**config.mk**
```make
export PLATFORM = ihp-sg13g2
export DESIGN_NAME = a_fifo
export DESIGN_NICKNAME = d
export VERILOG_FILES = /design/src/rtl/a_fifo.sv
export SDC_FILE = /design/constraint.sdc
export NUM_CORES = 1
export LEC_CHECK = 0
export ABC_CLOCK_PERIOD_IN_PS = 3000
export BUFFER_PORTS_ARGS = -buffer_cell sg13g2_buf_2
export CORE_MARGIN = 20
export CORE_UTILIZATION = 40
export CTS_BUF_LIST = sg13g2_buf_8
export DETAILED_ROUTE_END_ITERATION = 10
export PLACE_DENSITY = 0.61
export RECOVER_POWER = 50
export SETUP_SLACK_MARGIN = 0.3
export SYNTH_ARGS = -nofsm -noshare
export SYNTH_HDL_FRONTEND = slang
export SYNTH_SLANG_ARGS = --single-unit
```
**constraint.sdc**
```tcl
create_clock -name clk -period 3 [get_ports clk]
set_input_delay 0.6 -clock clk [delete_from_list [all_inputs] [get_ports clk]]
set_output_delay 0.6 -clock clk [all_outputs]
set_load 0.03 [all_outputs]
```
**src/rtl/a_fifo.sv**
```systemverilog
// First-word-fall-through synchronous FIFO. The head word is presented on o_data_out
// whenever the queue is non-empty. Full and empty come straight from the registered pointers.
module a_fifo #(
  parameter int unsigned WIDTH = 4,
  parameter int unsigned DEPTH = 4
) (
  input  logic             clk,
  input  logic             clear,
  input  logic [WIDTH-1:0] i_data_in,
  input  logic             i_write_en,
  output logic             i_full_out,
  output logic [WIDTH-1:0] o_data_out,
  input  logic             o_read_en,
  output logic             o_empty_out
);

  localparam int unsigned AW = $clog2(DEPTH);

  logic [WIDTH-1:0] mem [DEPTH];
  logic [AW:0]      wr_ptr;
  logic [AW:0]      rd_ptr;
  logic             wr_acc;
  logic             rd_acc;

  // Both pointers carry one extra MSB, the wrap bit. It tells full apart from empty
  // when the low bits of the two pointers are equal.
  always_comb begin
    o_empty_out = (wr_ptr == rd_ptr);
    i_full_out  = (wr_ptr[AW] != rd_ptr[AW]) && (wr_ptr[AW-1:0] == rd_ptr[AW-1:0]);
    wr_acc      = i_write_en && !i_full_out;
    rd_acc      = o_read_en && !o_empty_out;
    o_data_out  = o_empty_out ? '0 : mem[rd_ptr[AW-1:0]];
  end

  always_ff @(posedge clk) begin
    if (clear) begin
      wr_ptr <= '0;
      rd_ptr <= '0;
    end else begin
      if (wr_acc) wr_ptr <= wr_ptr + {{AW{1'b0}}, 1'b1};
      if (rd_acc) rd_ptr <= rd_ptr + {{AW{1'b0}}, 1'b1};
    end
  end

  // Reset does not clear the storage array; the pointers alone define the valid contents.
  always_ff @(posedge clk) begin
    if (!clear && wr_acc) mem[wr_ptr[AW-1:0]] <= i_data_in;
  end

endmodule

```
* Word level (Yosys, flattened, before mapping)
Memories as Yosys holds them, arrays and structs flattened. A register that Yosys moved wholly into a read port is not among the register bits.
Index checks and enable logic that the tools add are counted.
** Storage, ports and cells
- Bits in registers :: 6
- Bits in latches :: 0
- Memories :: 1
- Input port bits :: 8
- Bits in writable memories :: 16
- Output and inout bits :: 6
- Logic and storage cells :: 20
- Memory bits (read-only) :: 0
** Cells by class
- Mux-type cells :: 5
- Reduce and logical (&&, ||, !) cells :: 7
- Equality and inequality tests :: 3
- Shift operators :: 0
- Add/subtract/negate cells :: 2
- $mul :: 0
- Magnitude comparators :: 0
- Bitwise logic cells :: 0
- Div/mod/pow operators :: 0
** Memory list
- mem :: words 4, width 4, rd ports 1, clocked after memory_dff 1, write ports 1, RTL line 19 : logic [WIDTH-1:0] mem [DEPTH];
** Operators with widths (count)
- $add A3 B1 Y3 const B :: 2
- $logic_and A1 B1 Y1 :: 4
- $mux W2 :: 2
- $mux W4 :: 1
- $eq A3 B3 Y1 :: 1
- $logic_not A1 Y1 :: 3
- $eq A2 B2 Y1 :: 1
- $mux W1 :: 2
- $ne A1 B1 Y1 :: 1

* Logic depth before layout (Yosys ltp)
Gate-level depths: netlist (run 1).
- Word-level depth :: 7
- Mapped depth :: 6

* Worst setup path after synthesis (run 1)
Ideal clock, no wire load.
- Path kind :: reg2out
- Start point :: register wr_ptr[0]
- End point :: output port o_data_out[0]
- Buffers on the path :: 1
- Cell stages (with the launch flop) :: 5
- Data required time :: 2.400 ns
- Slack :: 1.454 ns
- Arrival time :: 0.946 ns
- Cell sequence :: dfrbpq_1 -> buf_8 -> xor2_1 -> nor3_2 -> nor2b_1
** On the way
- Word-level cells in the longest chain between the ends :: 2
** RTL lines
- start: declaration :: RTL line 20 : logic [AW:0] wr_ptr;
- start signal: assignment :: RTL line 40 : if (wr_acc) wr_ptr <= wr_ptr + {{AW{1'b0}}, 1'b1};
- $eq A3 B3 Y1 :: RTL line 28 : o_empty_out = (wr_ptr == rd_ptr);
- net o_empty_out :: RTL line 14 : output logic o_empty_out
- $mux W4 :: RTL line 32 : o_data_out = o_empty_out ? '0 : mem[rd_ptr[AW-1:0]];
- end: declaration :: RTL line 12 : output logic [WIDTH-1:0] o_data_out,
The timed path passes the listed nets, and every way through them passes these cells.

* Final worst setup path (run 1)
- Start point :: register rd_ptr[0]
- End point :: output port o_data_out[0]
** On the way
- Word-level cells in the longest chain between the ends :: 2
** RTL lines
- start: declaration :: RTL line 21 : logic [AW:0] rd_ptr;
- start signal: assignment :: RTL line 41 : if (rd_acc) rd_ptr <= rd_ptr + {{AW{1'b0}}, 1'b1};
- $eq A3 B3 Y1 :: RTL line 28
- $mux W4 :: RTL line 32
Every way passes these cells.

==> results.sh, run 1 <==
export IMPL_status="complete, no violations"
export IMPL_dp_slack_ps=1390
export IMPL_taps=0
export IMPL_slew_headroom=0.825
export IMPL_cts_hold_buf=0
export IMPL_final_cell_mix="24 x dfrbpq_1, 24 x tiehi, 12 x mux2_1"
export IMPL_syn_area_um2=2200
export IMPL_dieArea_um2=13000
export IMPL_min_delay_path_class="register to register"
export IMPL_setup_ws_ps=1150
export IMPL_drc_errors=0
export IMPL_ir_drop_uv=2210
export IMPL_finalHoldWorstSlack_ps=317
export IMPL_cts_buffers=5
export IMPL_drive_gt1_frac=0.150
export IMPL_finalSetupTns_ps=0
export IMPL_core_area_um2=5030
export IMPL_wirelength_um=3570
export IMPL_leakagePower_nw=165
export IMPL_antenna_found_initial=0
export IMPL_wl_metal4_um=144
export IMPL_yosysWarnings=1
export IMPL_hpwl_um=2770
export IMPL_vias_per_cell=5.99
export IMPL_min_path_cells=1
export IMPL_gp_congestion=0.481
export IMPL_r2r_cells=5
export IMPL_ant_nets=0
export IMPL_grt_max_degree=9
export IMPL_clock_sinks=24
export IMPL_endpoint_kind="primary output"
export IMPL_syn_inst=98
export IMPL_cts_tree="built"
export IMPL_ys_seq_elements=24
export IMPL_ys_types=26
export IMPL_tightest_slew_ps=439
export IMPL_period_minus_slack_ps=1850
export IMPL_wl_per_cell_um=25.5
export IMPL_clock_path_buffers=2
export IMPL_first_pass_iters=4
export IMPL_place_inst=135
export IMPL_die_y_um=114
export IMPL_h_tree_depth=2
export IMPL_ff_latch_area_um2=1180
export IMPL_drt_iter0_drc=53
export IMPL_worstPathArrival_ps=1250
export IMPL_grt_overflow=0
export IMPL_crit_path_start_kind="register"
export IMPL_min_delay_start="mem[2][3]"
export IMPL_cp_max_fo=7
export IMPL_n_antenna_cell=0
export IMPL_multi_input_area_um2=922
export IMPL_holdPathEnd="mem[2][3]"
export IMPL_drv_cap=0
export IMPL_vias=839
export IMPL_hold_violations=0
export IMPL_wl_metal2_um=1890
export IMPL_finalClockSkew_ps=1.21
export IMPL_die_w_um=114
export IMPL_p_per_area_nw_per_um2=335
export IMPL_final_nets=150
export IMPL_ctsResizeCount=0
export IMPL_fin_crit_sh=0.616
export IMPL_r2r_slack_ps=1620
export IMPL_nFillCells=293
export IMPL_num_rows=18
export IMPL_yosysSeqAreaShare=0.535
export IMPL_grt_pass1_vias=868
export IMPL_slew_viol_final=0
export IMPL_path_class="register to primary output"
export IMPL_drv_fanout=0
export IMPL_area_delta_synth_final_pct=16.2
export IMPL_grtUsageTotal=0.0419
export IMPL_root_buffer="buf_8"
export IMPL_worstReg2RegEnd="mem[2][3]"
export IMPL_max_clock_freq_mhz=541
export IMPL_start_util=0.437
export IMPL_wl_metal3_um=1540
export IMPL_rsz0062_at_grt="no"
export IMPL_io_buffers=13
export IMPL_required_ps=2400
export IMPL_grt_pass1_wl_um=5610
export IMPL_clk_latency_ps=140
export IMPL_post_cts_setup_buffers=0
export IMPL_io_pins=14
export IMPL_setup_viol=0
export IMPL_clk_pin_slew_ps=30
export IMPL_r2r_start="rd_ptr[0]"
export IMPL_fin_cells=140
export IMPL_synth_area_per_cell_um2=22.4
-- area by class of cell --
| type | count | area share |
|---|---|---|
| timing repair buffer | 17 | 0.0554 |
| clock buffer | 5 | 0.0462 |
| tie | 24 | 0.0682 |
| sequential | 24 | 0.461 |
| multi-input combinational | 66 | 0.361 |
| inverter | 4 | 0.00853 |
-- power breakdown --
group	internal (W)	total (W)	switching (W)
Clock	0.000123	0.000200	0.0000766
Sequential	0.000507	0.000530	0.0000236
Combinational	0.0000706	0.000126	0.0000555
-- cell usage after synthesis (all sizes together) --
cell	number	share of area
tiehi	1	0.0033
nand2b	1	0.0041
buf	3	0.025
nand3b	1	0.0058
dfrbpq	24	0.54
nor3	4	0.023
xnor2	2	0.013
inv	4	0.011
mux4	4	0.069
nor2	1	0.0033
o21ai	5	0.021
xor2	3	0.020
mux2	16	0.14
nand3	4	0.017
nor2b	5	0.021
a21oi	9	0.037
nor4	2	0.015
nand2	4	0.013
or3	4	0.024
nand4	1	0.0050
-- how the worst max path moves through the flow --
stage / startpoint / end / slack (ps) / cells past startpoint
2_1_floorplan: wr_ptr[0] / o_data_out[0] / 1450 / 4
3_3_place_gp: clear / mem[0][1] / 1400 / 5
3_5_place_dp: clear / mem[1][3] / 1390 / 6
4_1_cts: rd_ptr[0] / o_data_out[0] / 1250 / 5
5_1_grt: rd_ptr[0] / o_data_out[3] / 1040 / 5
6_report: rd_ptr[0] / o_data_out[0] / 1150 / 5
-- metrics by stage --
stage / instance area [µm²] / util / total power (W)
finish: 2550 / 0.508 / 0.000856
global route: 2550 / 0.508 / 0.000888
CTS: 2570 / 0.512 / 0.000865
detailed placement: 2460 / 0.488 / 0.000663
global placement: 2460 / 0.488 / 0.000660
floorplan: 2360 / - / 0.000627
-- cell families after synthesis --
family | after synthesis | synth area share
and+or+nand+nor | 27 | 0.130
AOI/OAI and AO/OA | 14 | 0.0578
DFF | 24 | 0.535
other | 1 | 0.00330
muxes | 20 | 0.205
xor gates and xnor gates | 5 | 0.0330
buffers and inverters | 7 | 0.0355
-- critical path, stage by stage, from the launching register on --
cell      delay, ps
dfrbpq_1        260
xor2_1          170
nor3_1          270
buf_1           220
nor2b_1          70
buf_2           120
-- routing by layer --
layer | GRT usage | vias up | part of all wire
Metal5 | 0 | - | 0.00084
Metal1 | - | 439 | -
Metal3 | 0.0636 | 30 | 0.43
Metal4 | 0.00225 | 2 | 0.040
Metal2 | 0.107 | 368 | 0.53
-- sequential cells by signal, summed over array words and instances (netlist names), named ones only --
name and flops:
mem 16, rd_ptr 3, wr_ptr 3
(Power assumes the default switching activity.)
==> run 2: changes to the inputs <==
- ABC_CLOCK_PERIOD_IN_PS: 3000 -> 1500
- PLACE_DENSITY: 0.61 -> 0.64
- clock period: 3 -> 1.5 ns (I/O delays scaled with it)
==> run 2 against run 1 <==
Effect of this change:
- sequential power grew 100%
- wire length shrank 2.4%
- clock power grew 100%
- register-to-register slack lost 1300 ps
- clock-buffer cell count is the same
- flip-flop and latch count is the same
- clock skew grew 0.83 ps
- cell count grew 14%
- final area grew 8.0%
- combinational power grew 130%
- worst hold slack is essentially flat
- total power grew 100%
- largest power group unchanged
==> results.sh, run 2 (synthesized netlist as in run 1, its figures left out) <==
export IMPL_power_switching_w=0.000317
export IMPL_final_common_cell="tiehi"
export IMPL_final_cell_mix="24 x tiehi, 18 x dfrbpq_1, 18 x buf_1"
export IMPL_cp_slowest_stage_delay_ps=220
export IMPL_grt_overflow=0
export IMPL_p_sw_frac=0.181
export IMPL_taps=0
export IMPL_seqPwrFrac=0.607
export IMPL_status="complete, no violations"
export IMPL_vias=860
export IMPL_num_rows=18
export IMPL_grt_pass1_vias=875
export IMPL_io_pins=14
export IMPL_vias_per_cell=5.41
export IMPL_min_delay_start="mem[2][2]"
export IMPL_finalSetupTns_ps=0
export IMPL_antenna_found_initial=0
export IMPL_rsz0062_at_grt="yes"
export IMPL_clock_sinks=24
export IMPL_drv_fanout=0
export IMPL_max_clock_freq_mhz=791
export IMPL_wl_per_cell_um=21.9
export IMPL_ant_nets=0
export IMPL_area_delta_synth_final_pct=25.4
export IMPL_cts_hold_buf=0
export IMPL_clock_path_buffers=2
export IMPL_required_ps=1200
export IMPL_wl_metal3_um=1470
export IMPL_r2r_start="rd_ptr[0]"
export IMPL_cpMaxStageDelayCell="nor3_1"
export IMPL_cp_max_fo=4
export IMPL_final_nets=169
export IMPL_core_area_um2=5030
export IMPL_finalClockSkew_ps=2.04
export IMPL_wl_metal2_um=1990
export IMPL_place_inst=136
export IMPL_grt_pass1_wl_um=5400
export IMPL_min_delay_path_class="register to register"
export IMPL_setup_viol=0
export IMPL_clock_power_share=0.229
export IMPL_fin_crit_sh=0.842
export IMPL_cts_tree="built"
export IMPL_drv_cap=0
export IMPL_p_int_w=0.00143
export IMPL_drc_errors=0
export IMPL_fin_cells=159
export IMPL_endpoint_kind="primary output"
export IMPL_root_buffer="buf_8"
export IMPL_path_class="register to primary output"
export IMPL_grtUsageTotal=0.0390
export IMPL_gp_congestion=0.464
export IMPL_first_pass_iters=2
export IMPL_pwr_share_comb=0.164
export IMPL_die_w_um=114
export IMPL_path_common_cell="buf_2"
export IMPL_wirelength_um=3480
export IMPL_crit_path_start_kind="register"
export IMPL_dp_slack_ps=225
export IMPL_dieArea_um2=13000
export IMPL_p_per_area_nw_per_um2=635
export IMPL_period_minus_slack_ps=1260
export IMPL_slew_headroom=0.913
export IMPL_wl_metal4_um=27
export IMPL_worstPathArrival_ps=960
export IMPL_clk_pin_slew_ps=30
export IMPL_h_tree_depth=2
export IMPL_setup_ws_ps=237
export IMPL_die_y_um=114
export IMPL_drt_iter0_drc=26
export IMPL_finalHoldWorstSlack_ps=317
export IMPL_ir_drop_uv=2470
export IMPL_slew_viol_final=0
export IMPL_hold_violations=0
export IMPL_hpwl_um=2500
export IMPL_io_buffers=13
export IMPL_clk_latency_ps=140
export IMPL_r2r_slack_ps=370
export IMPL_cts_buffers=5
export IMPL_drive_gt1_frac=0.233
export IMPL_crit_start="rd_ptr[1]"
export IMPL_tightest_slew_ps=219
export IMPL_cp_cell_sequence="xor2_1, nor3_1, buf_2, nor2b_1, buf_2"
export IMPL_leakagePower_nw=159
export IMPL_largest_reg_flops=16
export IMPL_grt_max_degree=9
export IMPL_start_util=0.437
export IMPL_n_antenna_cell=0
## run 2: final cells by class
cell class	instances	area (µm²)
Clock buffer	5	118
Multi-Input combinational cell	66	933
Fill cell	273	2270
Sequential cell	24	1190
Tie cell	24	174
Inverter	4	21.8
Timing Repair Buffer	36	323
## run 2: through the flow
| stage | cell area, µm² | power (W) | util |
|---|---|---|---|
| 2_1_floorplan | 2360 | 0.00125 | - |
| 3_3_place_gp | 2460 | 0.00132 | 0.490 |
| 3_5_place_dp | 2460 | 0.00132 | 0.490 |
| 4_1_cts | 2650 | 0.00174 | 0.527 |
| 5_1_grt | 2760 | 0.00182 | 0.548 |
| 6_report | 2760 | 0.00175 | 0.548 |
## run 2: path summary, 6_finish.rpt
path / to / cells past startpoint
setup / recovery: o_data_out[3] / 5
hold / removal: mem[2][2] / 1
setup reg to reg: mem[0][2] / 7
hold reg to reg: mem[2][2] / 1
## run 2: worst max-delay path, delay by kind of cell (launching register included)
kind	cells	cell delay (ps)
xor+xnor	1	110
flops	1	200
buf+inv	2	260
simple gates	2	260
## run 2: timing repair
item,CTS,global route
pin swaps,5,8
cloned,0,0
resized for setup,6,8
setup buffers,7,11
endpoints found under the setup margin,6,22
## run 2: power by group through the flow
stage / Sequential, W / Clock (W) / Combinational, W
detailed placement: 0.00107 / 0 / 0.000254
global route: 0.00107 / 0.000434 / 0.000313
global placement: 0.00107 / 0 / 0.000251
floorplan: 0.00105 / 0 / 0.000207
finish: 0.00106 / 0.000400 / 0.000288
CTS: 0.00106 / 0.000408 / 0.000270
## run 2: layer usage
metal / GRT usage / part of all wire
Metal3: 0.0630 / 0.42
Metal4: 0 / 0.0077
Metal5: 0 / 0
Metal2: 0.0969 / 0.57
==> run 3: changes to the inputs <==
- ABC_CLOCK_PERIOD_IN_PS: 1500 -> 1200
- PLACE_DENSITY: 0.64 -> 0.61
- clock period: 1.5 -> 1.2 ns (I/O delays scaled with it)
==> run 3 against run 2 <==
Effect of this change:
- critical path depth rose by 2
- core utilization up 3.7 points
- register-to-register slack got worse by 280 ps
- clock skew decreased by 0.98 ps
- combinational power rose by 55%
- sequential share of layout area is 2.7 points lower
- final area increased by 6.8%
- first-iteration DRC count down 7.7%
- worst setup slack lost 150 ps
- flip-flop and latch count unchanged
- critical endpoint is now mem[0][1]
- largest cell class unchanged
- highest routed layer unchanged
==> results.sh, run 3 (synthesized netlist as in run 1, its figures left out) <==
export IMPL_status="complete, no violations"
export IMPL_dieArea_um2=13000
export IMPL_vias_per_cell=5.18
export IMPL_io_pins=14
export IMPL_pwr_share_comb=0.196
export IMPL_rsz0062_at_grt="yes"
export IMPL_dpl_instance_area_um2=2480
export IMPL_clk_pin_slew_ps=30
export IMPL_r2r_cells=7
export IMPL_worstPathArrival_ps=1140
export IMPL_die_w_um=114
export IMPL_vias=850
export IMPL_clock_sinks=24
export IMPL_place_inst=136
export IMPL_first_pass_iters=4
export IMPL_p_int_w=0.00186
export IMPL_setup_viol=0
export IMPL_design_area_um2=2940
export IMPL_wl_metal4_um=23
export IMPL_drive_gt1_frac=0.305
export IMPL_p_sw_frac=0.181
export IMPL_wl_metal3_um=1560
export IMPL_r2r_start="wr_ptr[0]"
export IMPL_h_tree_depth=2
export IMPL_tightest_slew_ps=165
export IMPL_largest_reg_flops=16
export IMPL_drc_errors=0
export IMPL_clock_power_share=0.218
export IMPL_power_switching_w=0.000411
export IMPL_root_buffer="buf_8"
export IMPL_io_buffers=13
export IMPL_power_w=0.00227
export IMPL_leakagePower_nw=150
export IMPL_ir_drop_uv=5010
export IMPL_area_delta_synth_final_pct=33.9
export IMPL_cts_hold_buf=0
export IMPL_slew_viol_final=0
export IMPL_gp_congestion=0.476
export IMPL_endpoint_kind="register"
export IMPL_slew_headroom=0.934
export IMPL_p_per_area_nw_per_um2=771
export IMPL_finalClockSkew_ps=1.06
export IMPL_min_delay_path_class="primary input to register"
export IMPL_grt_max_degree=9
export IMPL_taps=0
export IMPL_fin_util=0.585
export IMPL_cp_max_fo=3
export IMPL_grt_pass1_wl_um=5710
export IMPL_grtUsageTotal=0.0416
export IMPL_wl_metal2_um=1970
export IMPL_ant_nets=0
export IMPL_endpoint="mem[0][1]"
export IMPL_core_area_um2=5030
export IMPL_final_nets=174
export IMPL_drv_cap=0
export IMPL_clock_path_buffers=2
export IMPL_fin_crit_sh=0.927
export IMPL_n_antenna_cell=0
export IMPL_seqPwrFrac=0.586
export IMPL_grt_pass1_vias=947
export IMPL_num_rows=18
export IMPL_cts_buffers=5
export IMPL_max_clock_freq_mhz=899
export IMPL_hold_violations=0
export IMPL_final_cell_mix="24 x tiehi, 18 x buf_1, 17 x dfrbpq_1"
export IMPL_cts_tree="built"
export IMPL_wirelength_um=3560
export IMPL_hpwl_um=2550
export IMPL_antenna_found_initial=0
export IMPL_final_common_cell="tiehi"
export IMPL_drt_iter0_drc=24
export IMPL_fin_cells=164
export IMPL_die_y_um=114
export IMPL_required_ps=1220
export IMPL_finalHoldWorstSlack_ps=316
export IMPL_drv_fanout=0
export IMPL_grt_overflow=0
export IMPL_wl_per_cell_um=21.7
export IMPL_path_class="register to register"
export IMPL_crit_path_start_kind="register"
export IMPL_period_minus_slack_ps=1110
export IMPL_worstReg2RegEnd="mem[0][1]"
export IMPL_nFillCells=277
export IMPL_clk_latency_ps=140
export IMPL_r2r_slack_ps=90
export IMPL_start_util=0.437
export IMPL_crit_start="wr_ptr[0]"
==> run 3: cell count changes in the layout (fill, tap and decap cells not counted), sizes merged <==
cell  previous run  this run
buf             41        46
==> run 3: through the flow <==
step                setup WS, ps  setup TNS (ps)
finish                      87.7               0
global placement           -6.40           -22.7
CTS                         83.5               0
floorplan                   27.7               0
detailed placement         -17.6           -58.7
global route                17.1               0
==> run 3: per-layer routing <==
layer	vias to the layer above	global-route usage	share of wire
Metal1	487	-	-
Metal2	358	0.102	0.55
Metal3	5	0.0684	0.44
Metal4	0	0	0.0065
Metal5	-	0	0
==> run 3: worst min path at each step <==
stage / depth (start not counted) / end / slack, ps / from
floorplan: 1 / register / 290 / clear
global placement: 1 / mem[2][3] / 310 / mem[2][3]
detailed placement: 1 / mem[2][3] / 310 / mem[2][3]
CTS: 3 / wr_ptr[0] / 310 / i_write_en
global route: 2 / mem[2][0] / 310 / i_data_in[0]
finish: 2 / mem[3][1] / 320 / i_data_in[1]
==> run 3: what timing repair did <==
item / CTS / global route
setup endpoints to repair: 29 / 30
gates resized for setup: 27 / 9
pin swaps: 10 / 9
setup buffers: 20 / 3
==> run 3: final cells by class <==
type                            instances  area, µm²  area share
Sequential cell                        24       1190       0.404
Multi-Input combinational cell         66        962       0.327
Timing Repair Buffer                   41        477       0.162
Tie cell                               24        174      0.0592
Clock buffer                            5        118      0.0401
Inverter                                4       23.6     0.00801
==> run 3: power by group through the flow <==
stage               clock (W)  sequential [W]  combinational (W)
floorplan                   0         0.00131           0.000277
global placement            0         0.00134           0.000335
detailed placement          0         0.00134           0.000339
CTS                  0.000505         0.00133           0.000442
global route         0.000538         0.00134           0.000480
finish               0.000495         0.00133           0.000445
==> run 3: worst max-delay path: stages, from the launching register on <==
cell and delay (ps):
dfrbpq_2 200, xnor2_1 120, nand3_1 100, inv_2 70, buf_8 90, nor4_2 110, buf_2 140, mux2_2 180
